<file path="src/rtl/instr_fetch_pkg.sv">
// Shared definitions for the fetch stage; also imported by the PC and decode blocks.
package instr_fetch_pkg;

    localparam int FETCH_ADDR_W  = 36;
    localparam int FETCH_INSTR_W = 32;

    typedef enum logic [1:0] {
        IDLE  = 2'd0,
        REQ   = 2'd1,
        HOLD  = 2'd2,
        DRAIN = 2'd3
    } fetch_state_e;

endpackage

</file>
<file path="src/rtl/instr_fetch_if.sv">
// Fetch-stage bus: PC block, instruction memory and decode-side signals.
//
// Handshakes:
//   memory : o_mem_req is held with a stable o_mem_addr until i_mem_ack is seen
//            high; i_mem_rdata is valid in the ack cycle. A started read is
//            always completed, never withdrawn (only reset drops it).
//   decode : an instruction moves on a rising edge where o_valid && i_ready;
//            o_instr/o_instr_pc stay stable while o_valid is high and not taken.
interface instr_fetch_if import instr_fetch_pkg::*; #(
    parameter int ADDR_W  = FETCH_ADDR_W,
    parameter int INSTR_W = FETCH_INSTR_W
) ();

    logic               i_en;
    logic [ADDR_W-1:0]  i_pc;
    logic               o_pc_advance;
    logic               i_redirect;
    logic               o_mem_req;
    logic [ADDR_W-1:0]  o_mem_addr;
    logic               i_mem_ack;
    logic [INSTR_W-1:0] i_mem_rdata;
    logic               o_valid;
    logic               i_ready;
    logic [INSTR_W-1:0] o_instr;
    logic [ADDR_W-1:0]  o_instr_pc;

    // The fetch stage itself.
    modport master (
        input  i_en, i_pc, i_redirect, i_mem_ack, i_mem_rdata, i_ready,
        output o_pc_advance, o_mem_req, o_mem_addr, o_valid, o_instr, o_instr_pc
    );

    // The surroundings: PC block, memory and decode.
    modport slave (
        output i_en, i_pc, i_redirect, i_mem_ack, i_mem_rdata, i_ready,
        input  o_pc_advance, o_mem_req, o_mem_addr, o_valid, o_instr, o_instr_pc
    );

endinterface

</file>
<file path="src/rtl/instr_fetch_buf.sv">
// Single-entry instruction/PC buffer presented to decode with valid/ready.
module instr_fetch_buf import instr_fetch_pkg::*; #(
    parameter int ADDR_W  = FETCH_ADDR_W,
    parameter int INSTR_W = FETCH_INSTR_W
) (
    input  logic               i_clk,
    input  logic               i_rst_n,
    input  logic               i_load,
    input  logic [INSTR_W-1:0] i_load_instr,
    input  logic [ADDR_W-1:0]  i_load_pc,
    input  logic               i_ready,
    input  logic               i_flush,
    output logic               o_valid,
    output logic [INSTR_W-1:0] o_instr,
    output logic [ADDR_W-1:0]  o_instr_pc
);

    // Load only into an empty slot; empty it on a decode take or a flush.
    always_ff @(posedge i_clk or negedge i_rst_n) begin
        if (!i_rst_n) begin
            o_valid    <= 1'b0;
            o_instr    <= '0;
            o_instr_pc <= '0;
        end else if (i_load && !o_valid) begin
            o_valid    <= 1'b1;
            o_instr    <= i_load_instr;
            o_instr_pc <= i_load_pc;
        end else if (o_valid && (i_ready || i_flush)) begin
            o_valid <= 1'b0;
        end
    end

endmodule

</file>
<file path="src/rtl/instr_fetch.sv">
// Fetch stage: request a word at the current PC, buffer it for decode,
// strobe the PC forward, and squash fetches made stale by a redirect.
module instr_fetch import instr_fetch_pkg::*; #(
    parameter int ADDR_W  = FETCH_ADDR_W,
    parameter int INSTR_W = FETCH_INSTR_W
) (
    input  logic          i_clk,
    input  logic          i_rst_n,
    instr_fetch_if.master bus,
    output fetch_state_e  o_dbg_state
);

    fetch_state_e      state;
    logic              mem_req_q;
    logic [ADDR_W-1:0] mem_addr_q;
    logic              take_ack;

    // A fetch is kept when its ack lands in REQ with no redirect alongside it.
    // The advance strobe is driven straight from this so the PC has already
    // stepped by the next edge, where a back-to-back REQ latches i_pc.
    assign take_ack = (state == REQ) && bus.i_mem_ack && !bus.i_redirect;

    // Fetch sequencing; o_mem_req/o_mem_addr are registered alongside the state.
    always_ff @(posedge i_clk or negedge i_rst_n) begin
        if (!i_rst_n) begin
            state      <= IDLE;
            mem_req_q  <= 1'b0;
            mem_addr_q <= '0;
        end else begin
            case (state)
                IDLE: begin
                    if (bus.i_en && !bus.i_redirect) begin
                        state      <= REQ;
                        mem_req_q  <= 1'b1;
                        mem_addr_q <= bus.i_pc;
                    end
                end
                REQ: begin
                    if (bus.i_mem_ack) begin
                        mem_req_q <= 1'b0;
                        state     <= bus.i_redirect ? IDLE : HOLD;
                    end else if (bus.i_redirect) begin
                        state <= DRAIN;
                    end
                end
                DRAIN: begin
                    if (bus.i_mem_ack) begin
                        mem_req_q <= 1'b0;
                        state     <= IDLE;
                    end
                end
                HOLD: begin
                    if (bus.i_redirect) begin
                        state <= IDLE;
                    end else if (bus.i_ready) begin
                        if (bus.i_en) begin
                            state      <= REQ;
                            mem_req_q  <= 1'b1;
                            mem_addr_q <= bus.i_pc;
                        end else begin
                            state <= IDLE;
                        end
                    end
                end
                default: begin
                    state     <= IDLE;
                    mem_req_q <= 1'b0;
                end
            endcase
        end
    end

    instr_fetch_buf #(
        .ADDR_W  (ADDR_W),
        .INSTR_W (INSTR_W)
    ) u_buf (
        .i_clk        (i_clk),
        .i_rst_n      (i_rst_n),
        .i_load       (take_ack),
        .i_load_instr (bus.i_mem_rdata),
        .i_load_pc    (mem_addr_q),
        .i_ready      (bus.i_ready),
        .i_flush      (bus.i_redirect),
        .o_valid      (bus.o_valid),
        .o_instr      (bus.o_instr),
        .o_instr_pc   (bus.o_instr_pc)
    );

    assign bus.o_mem_req    = mem_req_q;
    assign bus.o_mem_addr   = mem_addr_q;
    assign bus.o_pc_advance = take_ack;
    assign o_dbg_state      = state;

endmodule

</file>
<file path="src/flat_wrapper.sv">
// flat-port wrapper written by rule: the top's interface ports become plain ports
module instr_fetch_flat import instr_fetch_pkg::*;
#(
    parameter int ADDR_W  = FETCH_ADDR_W,
    parameter int INSTR_W = FETCH_INSTR_W
)
  (i_clk, i_rst_n, o_dbg_state, bus_i_en, bus_i_pc, bus_i_redirect, bus_i_mem_ack, bus_i_mem_rdata, bus_i_ready, bus_o_pc_advance, bus_o_mem_req, bus_o_mem_addr, bus_o_valid, bus_o_instr, bus_o_instr_pc);
  instr_fetch_if #(.ADDR_W(ADDR_W), .INSTR_W(INSTR_W)) bus_i ();
  input  logic i_clk;
  input  logic i_rst_n;
  output fetch_state_e o_dbg_state;
  input wire logic [$bits(bus_i.i_en)-1:0] bus_i_en;
  input wire logic [$bits(bus_i.i_pc)-1:0] bus_i_pc;
  input wire logic [$bits(bus_i.i_redirect)-1:0] bus_i_redirect;
  input wire logic [$bits(bus_i.i_mem_ack)-1:0] bus_i_mem_ack;
  input wire logic [$bits(bus_i.i_mem_rdata)-1:0] bus_i_mem_rdata;
  input wire logic [$bits(bus_i.i_ready)-1:0] bus_i_ready;
  output wire logic [$bits(bus_i.o_pc_advance)-1:0] bus_o_pc_advance;
  output wire logic [$bits(bus_i.o_mem_req)-1:0] bus_o_mem_req;
  output wire logic [$bits(bus_i.o_mem_addr)-1:0] bus_o_mem_addr;
  output wire logic [$bits(bus_i.o_valid)-1:0] bus_o_valid;
  output wire logic [$bits(bus_i.o_instr)-1:0] bus_o_instr;
  output wire logic [$bits(bus_i.o_instr_pc)-1:0] bus_o_instr_pc;
  assign bus_i.i_en = bus_i_en;
  assign bus_i.i_pc = bus_i_pc;
  assign bus_i.i_redirect = bus_i_redirect;
  assign bus_i.i_mem_ack = bus_i_mem_ack;
  assign bus_i.i_mem_rdata = bus_i_mem_rdata;
  assign bus_i.i_ready = bus_i_ready;
  assign bus_o_pc_advance = bus_i.o_pc_advance;
  assign bus_o_mem_req = bus_i.o_mem_req;
  assign bus_o_mem_addr = bus_i.o_mem_addr;
  assign bus_o_valid = bus_i.o_valid;
  assign bus_o_instr = bus_i.o_instr;
  assign bus_o_instr_pc = bus_i.o_instr_pc;
  instr_fetch #(.ADDR_W(ADDR_W), .INSTR_W(INSTR_W)) u_core (.i_clk(i_clk), .i_rst_n(i_rst_n), .bus(bus_i), .o_dbg_state(o_dbg_state));
endmodule
</file>
<file path="config.mk">
export PLATFORM = ihp-sg13g2
export DESIGN_NAME = instr_fetch_flat
export DESIGN_NICKNAME = d
export VERILOG_FILES = /design/src/rtl/instr_fetch_pkg.sv /design/src/rtl/instr_fetch_if.sv /design/src/rtl/instr_fetch_buf.sv /design/src/rtl/instr_fetch.sv /design/src/flat_wrapper.sv
export SDC_FILE = /design/constraint.sdc
export NUM_CORES = 1
export LEC_CHECK = 0
export BUFFER_PORTS_ARGS = -buffer_cell sg13g2_buf_1
export CAP_MARGIN = 5
export CORE_MARGIN = 20
export CORE_UTILIZATION = 50
export CTS_BUF_LIST = sg13g2_buf_4 sg13g2_buf_8
export CTS_CLUSTER_DIAMETER = 60
export DETAILED_ROUTE_END_ITERATION = 7
export PLACE_DENSITY = 0.93
export SLEW_MARGIN = 20
export SYNTH_ARGS = -nofsm -noshare
export SYNTH_HDL_FRONTEND = slang
export SYNTH_SLANG_ARGS = --single-unit
</file>
<file path="constraint.sdc">
create_clock -name i_clk -period 1 [get_ports i_clk]
set_input_delay 0.05 -clock i_clk [delete_from_list [all_inputs] [get_ports i_clk]]
set_output_delay 0.05 -clock i_clk [all_outputs]
set_load 0.005 [all_outputs]
</file>
## Yosys cells after proc, flatten, opt, wreduce, memory -nomap -nowiden

Cells that the tools add are included.

| operators by class | value |
|---|---|
| reductions and logical operators | 15 |
| eq/ne operators | 11 |
| mux-type cells | 22 |

Operator list:

| cell | number |
|---|---|
| 36-bit two-way mux | 4 |
| 36-bit one-hot mux with 2 select lines | 1 |
| 2-bit two-way mux | 7 |
| 5-bit AND reduction | 2 |
| 1-bit two-way mux | 8 |
| 2-bit inequality test (second input constant) | 4 |
| 2-bit one-hot mux with 4 select lines | 1 |
| 3-bit inequality test (second input constant) | 2 |
| 1-bit logical AND | 5 |
| 2-bit == test (second input constant) | 2 |
| 2-bit by 1-bit inequality test with 1-bit output (second input constant) | 2 |
| 4-bit AND reduction | 1 |
| 2-bit nonzero test | 2 |
| 1-bit one-hot mux with 3 select lines | 1 |
| 2-bit by 1-bit == test with 1-bit output (second input constant) | 1 |
| 1-bit zero test | 2 |
| 2-bit zero test | 1 |
| 2-bit OR reduction | 1 |
| 1-bit logical OR | 1 |

| word-level totals | value |
|---|---|
| output and inout port bits | 109 |
| bits in registers | 108 |
| input bits | 74 |

## Logic depth before layout (Yosys ltp)

Gate-level depths: netlist of the first run.

| depth | value |
|---|---|
| word-level depth | 5 |
| depth in mapped cells | 6 |
| depth with buffers taken out | 3 |

## Cells and area by module

From an unflattened synthesis of the first run, not the netlist that was laid out.

| second synthesis, totals | value |
|---|---|
| cells, all modules | 241 |
| area, all modules | 7673.1 um^2 |

By module, submodules not included:

| module | seq. area each (um^2) | times used | area an instance (um^2) | cells an instance |
|---|---|---|---|---|
| instr_fetch_buf | 3380.2 | 1 | 4895.3 | 148 |
| instr_fetch | 1910.6 | 1 | 2777.8 | 93 |

## Worst setup path before layout of the first run

Ideal clock, no wire load.

| timing | value |
|---|---|
| kind | register to register |
| start point | reg u_core.state[0] (netlist: u_core.o_dbg_state[0]) |
| end point | reg u_core.u_buf.o_instr_pc[11] |
| setup slack | 57 ps |
| data arrival time | 822 ps |
| stages on the path, launching flop included | 7 |
| required time | 878 ps |
| cells stage by stage | dfrbpq_1 -> nand2_2 -> nor4_2 -> buf_8 -> buf_16 -> buf_16 -> mux2_1 |

| on the way | value |
|---|---|
| word-level cells in the longest chain between the ends | 4 |

RTL lines:

| what | RTL line | source |
|---|---|---|
| from (decl) | instr_fetch.sv:13 | `fetch_state_e state;` |
| from (signal assigned) | instr_fetch.sv:41 | `state <= bus.i_redirect ? IDLE : HOLD;` |
| 2-bit by 1-bit == test with 1-bit output | instr_fetch.sv:21 | `assign take_ack = (state == REQ) && bus.i_mem_ack && !bus.i_redirect;` |
| 1-bit logical AND (2 in series) | instr_fetch.sv:21 |  |
| 1-bit logical AND | instr_fetch_buf.sv:24 | `end else if (i_load && !o_valid) begin` |
| to (signal assigned) | instr_fetch_buf.sv:27 | `o_instr_pc <= i_load_pc;` |
| to (decl) | instr_fetch_buf.sv:15 | `output logic [ADDR_W-1:0] o_instr_pc` |

Every way passes these cells.
A chain may end at the register's enable or synchronous reset.

## Final worst setup path of the first run

| timing | value |
|---|---|
| start point | reg u_core.state[0] (netlist: u_core.o_dbg_state[0]) |
| end point | reg u_core.u_buf.o_instr_pc[17] |

Same word-level chain as after synthesis.

==> out/metrics.yaml, run 1 <==
power:
  swShare_pct: 20.7
  finalPower_uw: 13800
  leakagePower_uw: 0.328
  ir_drop_uv: 25800
  p_sw_uw: 2850
  power_frac_clock_pct: 16.3
  seq_power_share_pct: 63.7
  power_frac_comb_pct: 20.0
  intPower_uw: 10900
  p_per_area_mw_per_mm2: 1230
yosys:
  synth.distinct_cells: 18
  syn_inst: 240
  synth_area_leaders: "dfrbpq_1 69%, mux2_1 25%, buf_8 1.9%"
  synth_warnings: 1
  synth_commonest_cells: "108 x dfrbpq_1, 104 x mux2_1, 6 x buf_8"
  synth_flop_cell: "dfrbpq_1"
  synth.ff_latch_count: 108
  synth_fp_nets: 314
  synth_area_mm2: 0.00762
  synth_top_cell_by_area: "dfrbpq_1"
  synth_top_area_share_pct: 69.4
  avgSynthCellArea_um2: 31.8
  seq_area_frac_synth_pct: 69.4
  synthMostInstantiatedCell: "dfrbpq_1"
route:
  wl_mm: 20.5
  routed_via_density: 5.95
  vias: 3288
  firstDrtPassIters: 4
  ant_nets: 0
  drt_iter0_drc: 213
  drc_errors: 0
  post_drt_wl_per_cell_um: 37.1
global_route:
  grt_overflow: 0
  grt_pass1_vias: 3390
  use_metal2_pct: 26.4
  grtUsagemetal4_pct: 0.172
  busiest_layer: "Metal2"
  grt_use_metal3_pct: 14.5
  track_usage_pct: 9.91
  antenna_found_initial: 0
  grt_pass1_wl_mm: 28.5
  grt_max_degree: 17
finish:
  diodes: 0
  nets: 625
  final_cell_count_no_fill: 553
  drive_above_1_share_pct: 10.1
  syn_to_final_growth_pct: 47.1
  n_fill_cell: 460
worst_setup_path:
  crit_path_max_fanout: 8
  cp.required_ns: 1.21
  slowest_delay_ns: 0.21
  cpMostUsedCell: "buf_16"
  crit_path_end_kind: "register"
  crit_type: "reg2reg"
  startpoint_type: "register"
  crit_path_cell_trace: "nand2_2 > nor4_2 > buf_2 > buf_16 > buf_16 > mux2_1"
  rrSetupSlack_ns: -0.05
  critPathSlowestCell: "dfrbpq_2"
  arrival_ns: 1.26
timing:
  period_share_pct: 105
  timing_hold_violations_final: 0
  period_minus_slack_ns: 1.05
  setup_viol: 66
  final.setup.tns_ns: -1.17
  max_slew_margin_pct: 90.9
  tightestPinTransition_ns: 0.227
  clock-skew-final_ns: 0.00632
  hold_ws_ns: 0.0513
  report.final.slew_viol_count: 0
  rsz0062_at_grt: "yes"
  fmax_ghz: 0.955
  drv_fanout: 1
  fin_ws_ns: -0.0470
clocking:
  clk_pin_slew_ns: 0.04
  cts.path.max_buffers: 2
  htreeDepth: 4
  cts_buffers: 17
  numClockSinks: 108
  root_buffer: "buf_4"
  cts_tree: "built"
  clock_latency_ns: 0.34
floorplanning:
  dieArea_mm2: 0.0267
  io_pins: 183
  rows: 31
  die_width_um: 163
  core_mm2: 0.0144
  well_tap_count: 0
  die_h_um: 163
  initial_core_util_pct: 52.9
min_path:
  holdCritPathClass: "in2reg"
flow_run:
  maxCapViolCount: 0
placement:
  place.detailed.hpwl_mm: 13.3
  dp.cells: 452
  gp_congestion: 0.599
  io_buffers: 182
outcome:
  violations: "max-fanout violations, negative setup slack"
  status: "complete, but fails checks"
[registers in the layout (all words and copies together), names as in the netlist]
signal and flops:
u_core.bus.o_mem_addr 36, u_core.u_buf.o_valid 1, u_core.bus.o_mem_req 1, u_core.o_dbg_state 2
u_core.u_buf.o_instr 32, u_core.u_buf.o_instr_pc 36
[layout make-up]
class,instances,area (µm²),area share [%]
multi-input cells,119,2040,18.2
clock inverters,4,21.8,0.194
inverters,1,5.44,0.0486
repair buffers,304,3460,30.8
clock buffers,17,392,3.50
flip-flops and latches,108,5290,47.2
[cells by family (layout without fill, tap and decap cells)]
group | count (synthesis) | count (layout) | synth area share [%]
compound gates | 3 | 3 | 0.405
xor+xnor | 1 | 1 | 0.190
buf+inv | 13 | 326 | 3.81
flops | 108 | 108 | 69.4
mux | 104 | 104 | 24.8
simple gates | 11 | 11 | 1.43
[final timing paths]
check / end / start / depth (start not counted)
hold reg to reg: u_core.u_buf.o_instr[1] / u_core.u_buf.o_instr[1] / 1
hold / removal: u_core.u_buf.o_valid / bus_i_redirect / 3
min in group asynchronous: u_core.u_buf.o_instr_pc[18] / i_rst_n / 2
setup reg to reg: u_core.u_buf.o_instr_pc[17] / u_core.o_dbg_state[0] / 6
max in group asynchronous: u_core.u_buf.o_instr_pc[16] / i_rst_n / 4
setup / recovery: u_core.u_buf.o_instr_pc[17] / u_core.o_dbg_state[0] / 6
[layout by cell type, fill, tap and decap left out]
| master | netlist | routed |
|---|---|---|
| a21o_1 | 1 | 1 |
| buf_1 | 0 | 198 |
| buf_16 | 2 | 12 |
| buf_2 | 1 | 12 |
| buf_4 | 3 | 6 |
| buf_8 | 6 | 21 |
| dfrbpq_1 | 108 | 106 |
| dfrbpq_2 | 0 | 2 |
| dlygate4sd3_1 | 0 | 72 |
| inv_1 | 1 | 5 |
| mux2_1 | 104 | 104 |
| nand2_1 | 2 | 2 |
| nand2_2 | 1 | 1 |
| nand2b_1 | 2 | 2 |
| nand3_1 | 1 | 1 |
| nor2_1 | 2 | 2 |
| nor2_2 | 1 | 1 |
| nor2b_1 | 1 | 1 |
| nor4_2 | 1 | 1 |
| o21ai_1 | 2 | 2 |
| xor2_1 | 1 | 1 |
[stage by stage]
stage	worst slack (ns)	utilization, %	instance area [µm²]
after detailed placement	-0.203	62.9	9060
after floorplan	0.0566	-	7620
final	-0.0470	77.9	11200
after CTS	-0.0153	75.7	10900
after global placement	-0.0116	62.8	9050
after global routing	-0.125	77.9	11200
[metal layers]
| metal | routed length (µm) | part of all wire [%] |
|---|---|---|
| Metal5 | 0 | 0 |
| Metal4 | 464 | 2.3 |
| Metal3 | 8360 | 41 |
| Metal2 | 11700 | 57 |
[power groups by stage]
stage | Clock [µW] | Combinational (µW) | Sequential (µW)
floorplan | 0 | 1010 | 8630
CTS | 2240 | 2630 | 8690
detailed placement | 0 | 2400 | 8730
global placement | 0 | 2320 | 8660
global route | 2420 | 2990 | 8880
finish | 2250 | 2750 | 8760
[timing repair]
item                       in CTS  in global routing
hold endpoints to repair       71                  0
hold buffers                   72                  0
pin swaps                       2                  1
gates resized for setup        28                 18
setup endpoints to repair      88                 94
setup buffers                   4                  4
[worst max-delay path, delay by kind of cell, from the launching register on]
| family | cells | cell delay [ns] |
|---|---|---|
| buffers and inverters | 3 | 0.32 |
| and+or+nand+nor | 2 | 0.23 |
| DFF | 1 | 0.21 |
| muxes | 1 | 0.17 |
No activity file was read; power rests on OpenSTA's default activity.
==> run 2, diff against run 1 <==
--- a/config.mk
+++ b/config.mk
@@ -13,6 +13,7 @@
 export CTS_CLUSTER_DIAMETER = 60
 export DETAILED_ROUTE_END_ITERATION = 7
 export PLACE_DENSITY = 0.93
+export SKIP_CTS_REPAIR_TIMING = 1
 export SLEW_MARGIN = 20
 export SYNTH_ARGS = -nofsm -noshare
 export SYNTH_HDL_FRONTEND = slang
==> out/metrics.yaml, run 2 (synthesized netlist as in run 1, its figures left out) <==
clocking:
  numClockSinks: 108  # unchanged
  cts_buffers: 17  # unchanged
  root_buffer: "buf_4"
  htreeDepth: 4  # unchanged
  clk_pin_slew_ns: 0.04  # about the same
  clock_latency_ns: 0.34  # about the same
  cts_tree: "built"
  cts.path.max_buffers: 2  # unchanged
worst_setup_path:
  crit_type: "reg2reg"
  arrival_ns: 1.26  # about the same
  cp.required_ns: 1.22  # about the same
  startpoint_type: "register"
  crit_path_max_fanout: 8  # unchanged
  crit_path_end_kind: "register"
finish:
  drive_above_1_share_pct: 9.86  # -0.27 points
  nets: 630  # +0.80%
  layout.cells.most_common_list: "204 x buf_1, 107 x dfrbpq_1, 104 x mux2_1, 71 x dlygate4sd3_1, 24 x buf_8"
  n_fill_cell: 483  # +5.0%
  final_common_cell: "buf_1"
  diodes: 0  # unchanged
  ff_latch_area_mm2: 0.00529  # about the same
  syn_to_final_growth_pct: 46.8
  multi_input_area_mm2: 0.00204  # unchanged
outcome:
  violations: "max-fanout violations, negative setup slack"
  status: "complete, but fails checks"
route:
  routed_via_density: 5.82  # -2.2%
  wl_mm: 20.5  # -0.19%
  drt_iter0_drc: 146  # -31%
  firstDrtPassIters: 4  # unchanged
  ant_nets: 0  # unchanged
  post_drt_wl_per_cell_um: 36.7  # -1.1%
  drc_errors: 0  # unchanged
  vias: 3245  # -1.3%
floorplanning:
  die_h_um: 163  # unchanged
  initial_core_util_pct: 52.9  # unchanged
  dieArea_mm2: 0.0267  # unchanged
  rows: 31  # unchanged
  well_tap_count: 0  # unchanged
  core_mm2: 0.0144  # unchanged
  io_pins: 183  # unchanged
  die_width_um: 163  # unchanged
placement:
  place_ws_ns: -0.203  # unchanged
  io_buffers: 182  # unchanged
  place.detailed.hpwl_mm: 13.3  # unchanged
  gp_congestion: 0.599  # unchanged
global_route:
  grt_overflow: 0  # unchanged
  grt_max_degree: 17  # unchanged
  antenna_found_initial: 0  # unchanged
  track_usage_pct: 8.04  # -1.9 points
  grt_pass1_vias: 2964  # -13%
  grt_pass1_wl_mm: 23.4  # -18%
timing:
  timing_hold_violations_final: 0  # unchanged
  final.setup.tns_ns: -1.71  # -0.539 ns
  report.final.slew_viol_count: 0  # unchanged
  fmax_ghz: 0.956  # about the same
  max_slew_margin_pct: 91.2  # +0.25 points
  fin_ws_ns: -0.0461  # +0.000982 ns
  clock-skew-final_ns: 0.00621  # -0.000110 ns
  rsz0062_at_grt: "yes"
  drv_fanout: 1  # unchanged
  tightestPinTransition_ns: 0.221  # -0.00629 ns
  period_minus_slack_ns: 1.05  # -0.000982 ns
  period_share_pct: 105  # about the same
  setup_viol: 86  # +30%
flow_run:
  maxCapViolCount: 0  # unchanged
power:
  leakagePower_uw: 0.323  # -1.4%
  p_per_area_mw_per_mm2: 1230  # about the same
  ir_drop_uv: 21700  # -16%
min_path:
  holdCritPathClass: "in2reg"
run 2: cell types whose count changed in the layout (fill, tap and decap cells not counted), sizes merged:
cell / previous run / this run
dlygate4sd3: 72 / 71
buf: 249 / 255
run 2: routing by layer:
metal | share of wire (%) | track usage (%) | wire, µm | vias to the layer above
Metal1 | - | - | - | 1580
Metal2 | 57 | 19.9 | 11700 | 1613
Metal3 | 41 | 13.1 | 8480 | 52
Metal4 | 1.6 | 0 | 331 | 0
Metal5 | 0 | 0 | 0 | -
run 2: layout make-up:
class / count / share of cell area (%)
Clock buffer: 17 / 3.50
Clock inverter: 4 / 0.195
Inverter: 1 / 0.0486
Multi-Input combinational cell: 119 / 18.2
Sequential cell: 108 / 47.3
Timing Repair Buffer: 309 / 30.7
run 2: worst paths after layout:
kind | end | start | slack, ns | cells past startpoint
hold / removal | u_core.o_dbg_state[1] | bus_i_mem_ack | 0.01 | 3
max in group asynchronous | u_core.bus.o_mem_addr[7] | i_rst_n | 0.14 | 4
hold reg to reg | u_core.u_buf.o_instr[1] | u_core.u_buf.o_instr[1] | 0.32 | 1
setup reg to reg | u_core.u_buf.o_instr[8] | u_core.o_dbg_state[0] | -0.05 | 6
setup / recovery | u_core.u_buf.o_instr[8] | u_core.o_dbg_state[0] | -0.05 | 6
min in group asynchronous | u_core.u_buf.o_instr_pc[18] | i_rst_n | 0.38 | 2
run 2: per-stage QoR:
stage	util [%]	hold WS, ns	area (µm²)	std cells	total power (µW)
6_report	77.7	0.0122	11200	558	13700
5_1_grt	77.7	-0.00796	11200	558	14200
4_1_cts	65.8	-0.114	9480	473	13300
3_5_place_dp	62.9	0.241	9060	452	11100
3_3_place_gp	62.8	0.239	9050	450	11000
2_1_floorplan	-	0.124	7620	240	9640
run 2: critical path: stages (launching register included):
cell and delay [ns]:
dfrbpq_2 0.21, nand2_2 0.07, nor4_2 0.15, buf_4 0.16, buf_2 0.09, buf_8 0.08, mux2_1 0.16
run 2: power breakdown:
part	switching, µW	total [µW]	internal (µW)
Sequential	686	8740	8050
Clock	1020	2240	1220
Combinational	1120	2750	1630
==> run 3, diff against run 2 <==
--- a/config.mk
+++ b/config.mk
@@ -7,7 +7,6 @@
 export LEC_CHECK = 0
 export BUFFER_PORTS_ARGS = -buffer_cell sg13g2_buf_1
 export CAP_MARGIN = 5
-export CORE_MARGIN = 20
 export CORE_UTILIZATION = 50
 export CTS_BUF_LIST = sg13g2_buf_4 sg13g2_buf_8
 export CTS_CLUSTER_DIAMETER = 60
==> out/metrics.yaml, run 3 (synthesized netlist as in run 1, its figures left out) <==
floorplanning:
  dieArea_mm2: 0.0251  # -6.0%
  die_h_um: 158  # -3.1%
  initial_core_util_pct: 51.3  # -1.7 points
  die_width_um: 158  # -3.1%
  core_mm2: 0.0149  # +3.2%
  well_tap_count: 0  # unchanged
  rows: 32  # +3.2%
  io_pins: 183  # unchanged
route:
  vias: 3063  # -5.6%
  routed_via_density: 5.58  # -4.1%
  drc_errors: 0  # unchanged
  wl_mm: 18.4  # -10%
  ant_nets: 0  # unchanged
  firstDrtPassIters: 4  # unchanged
  post_drt_wl_per_cell_um: 33.5  # -8.8%
  drt_iter0_drc: 180  # +23%
worst_setup_path:
  crit_type: "reg2reg"
  crit_path_max_fanout: 8  # unchanged
  worst-r2r-cell-count: 5  # -1
  slowest_delay_ns: 0.21  # about the same
  r2r_end: "u_core.u_buf.o_instr[25]"
  r2r_start: "u_core.o_dbg_state[0]"
  arrival_ns: 1.22  # -0.04 ns
  cp.required_ns: 1.22  # about the same
  crit_path_end_kind: "register"
  startpoint_type: "register"
  critPathSlowestCell: "nor4_2"
  crit_path_cell_trace: "nand2_2 > nor4_2 > buf_8 > buf_2 > mux2_1"
  rrSetupSlack_ns: -0.005  # +0.04 ns
clocking:
  cts.path.max_buffers: 2  # unchanged
  cts_buffers: 17  # unchanged
  numClockSinks: 108  # unchanged
  clock_latency_ns: 0.33  # about the same
  clk_pin_slew_ns: 0.04  # about the same
  cts_tree: "built"
  root_buffer: "buf_4"
  htreeDepth: 4  # unchanged
timing:
  report.final.slew_viol_count: 0  # unchanged
  hold_ws_ns: -0.0625  # -0.0747 ns
  rsz0062_at_grt: "yes"
  setup_viol: 2  # -98%
  drv_fanout: 1  # unchanged
  period_share_pct: 100  # -4.2 points
  fin_ws_ns: -0.00452  # +0.0415 ns
  max_slew_margin_pct: 90.9  # -0.28 points
  final.setup.tns_ns: -0.00545  # +1.71 ns
  timing_hold_violations_final: 1  # +1
  clock-skew-final_ns: 0.00395  # -0.00226 ns
  period_minus_slack_ns: 1.00  # -0.0415 ns
  tightestPinTransition_ns: 0.228  # +0.00711 ns
  fmax_ghz: 0.995  # +4.1%
global_route:
  grt_pass1_wl_mm: 23.5  # +0.28%
  grt_pass1_vias: 3033  # +2.3%
  track_usage_pct: 8.36  # +0.32 points
  grt_max_degree: 17  # unchanged
  antenna_found_initial: 0  # unchanged
  grt_overflow: 0  # unchanged
finish:
  n_fill_cell: 532  # +10%
  ff_latch_area_mm2: 0.00529  # about the same
  nets: 621  # -1.4%
  finalInstanceArea_mm2: 0.0110  # -1.8%
  final_common_cell: "buf_1"
  syn_to_final_growth_pct: 44.1
  final_util_pct: 73.9  # -3.8 points
  drive_above_1_share_pct: 10.0  # +0.16 points
  diodes: 0  # unchanged
  final_cell_count_no_fill: 549  # -1.6%
  layout.cells.most_common_list: "199 x buf_1, 106 x dfrbpq_1, 104 x mux2_1, 70 x dlygate4sd3_1, 31 x buf_8"
  multi_input_area_mm2: 0.00205  # +0.36%
outcome:
  status: "complete, but fails checks"
  violations: "negative hold slack, max-fanout violations, negative setup slack"
flow_run:
  maxCapViolCount: 0  # unchanged
placement:
  place.detailed.hpwl_mm: 12.8  # -3.9%
  gp_congestion: 0.592  # -1.2%
  io_buffers: 182  # unchanged
  dp.cells: 457  # +1.1%
  dpl_cell_area_mm2: 0.00917  # +1.2%
power:
  leakagePower_uw: 0.358  # +11%
  ir_drop_uv: 20300  # -6.5%
  p_per_area_mw_per_mm2: 1240  # +0.77%
  finalPower_uw: 13600  # -1.1%
min_path:
  min_from: "bus_i_mem_rdata[21]"
  min_path_cells: 2  # -1
  worstHoldEndpoint: "u_core.u_buf.o_instr[21]"
  holdCritPathClass: "in2reg"
run 3: cell types whose count changed in the layout (fill, tap and decap cells not counted), moves of 3 or more:
cell / before / now
buf_4: 3 / 6
buf_1: 204 / 199
buf_2: 14 / 8
buf_8: 24 / 31
buf_16: 10 / 3
run 3: how the worst max path moves through the flow:
| stage | from | end | cells past startpoint |
|---|---|---|---|
| 3_5_place_dp | u_core.o_dbg_state[0] | u_core.u_buf.o_instr[20] | 5 |
| 5_1_grt | u_core.o_dbg_state[0] | u_core.u_buf.o_instr[23] | 5 |
| 6_report | u_core.o_dbg_state[0] | u_core.u_buf.o_instr[25] | 5 |
| 4_1_cts | u_core.o_dbg_state[0] | u_core.u_buf.o_instr[31] | 5 |
| 3_3_place_gp | u_core.o_dbg_state[0] | u_core.u_buf.o_instr[27] | 5 |
| 2_1_floorplan | u_core.o_dbg_state[0] | u_core.u_buf.o_instr_pc[11] | 6 |
run 3: critical path, delay by kind of cell, from the launching register on:
kind          cells  cell delay, ns
mux               1            0.16
flops             1            0.19
simple gates      2            0.27
buf+inv           2            0.26
run 3: power breakdown:
| part | internal (µW) | total [µW] | switching, µW |
|---|---|---|---|
| Sequential | 8050 | 8720 | 670 |
| Combinational | 1600 | 2640 | 1040 |
| Clock | 1220 | 2220 | 1000 |
run 3: final cells by class:
| class | instances | area share (%) |
|---|---|---|
| multi-input combinational | 119 | 18.6 |
| timing repair buffer | 300 | 29.3 |
| clock buffer | 17 | 3.57 |
| inverter | 1 | 0.0496 |
| clock inverter | 4 | 0.198 |
| sequential | 108 | 48.2 |
run 3: per-layer routing:
metal   routed length [µm]  part of all wire (%)  global-route usage, %
Metal5                   0                     0                      0
Metal3                7260                    39                   13.4
Metal4                 247                   1.3                      0
Metal2               10900                    59                   21.0
run 3: metrics by stage:
stage / setup slack [ns] / hold slack (ns)
after floorplan: 0.0566 / 0.124
after global placement: 0.0131 / 0.237
after detailed placement: -0.0279 / 0.241
after CTS: -0.0424 / -0.114
after global routing: -0.0604 / -0.0896
final: -0.00452 / -0.0625
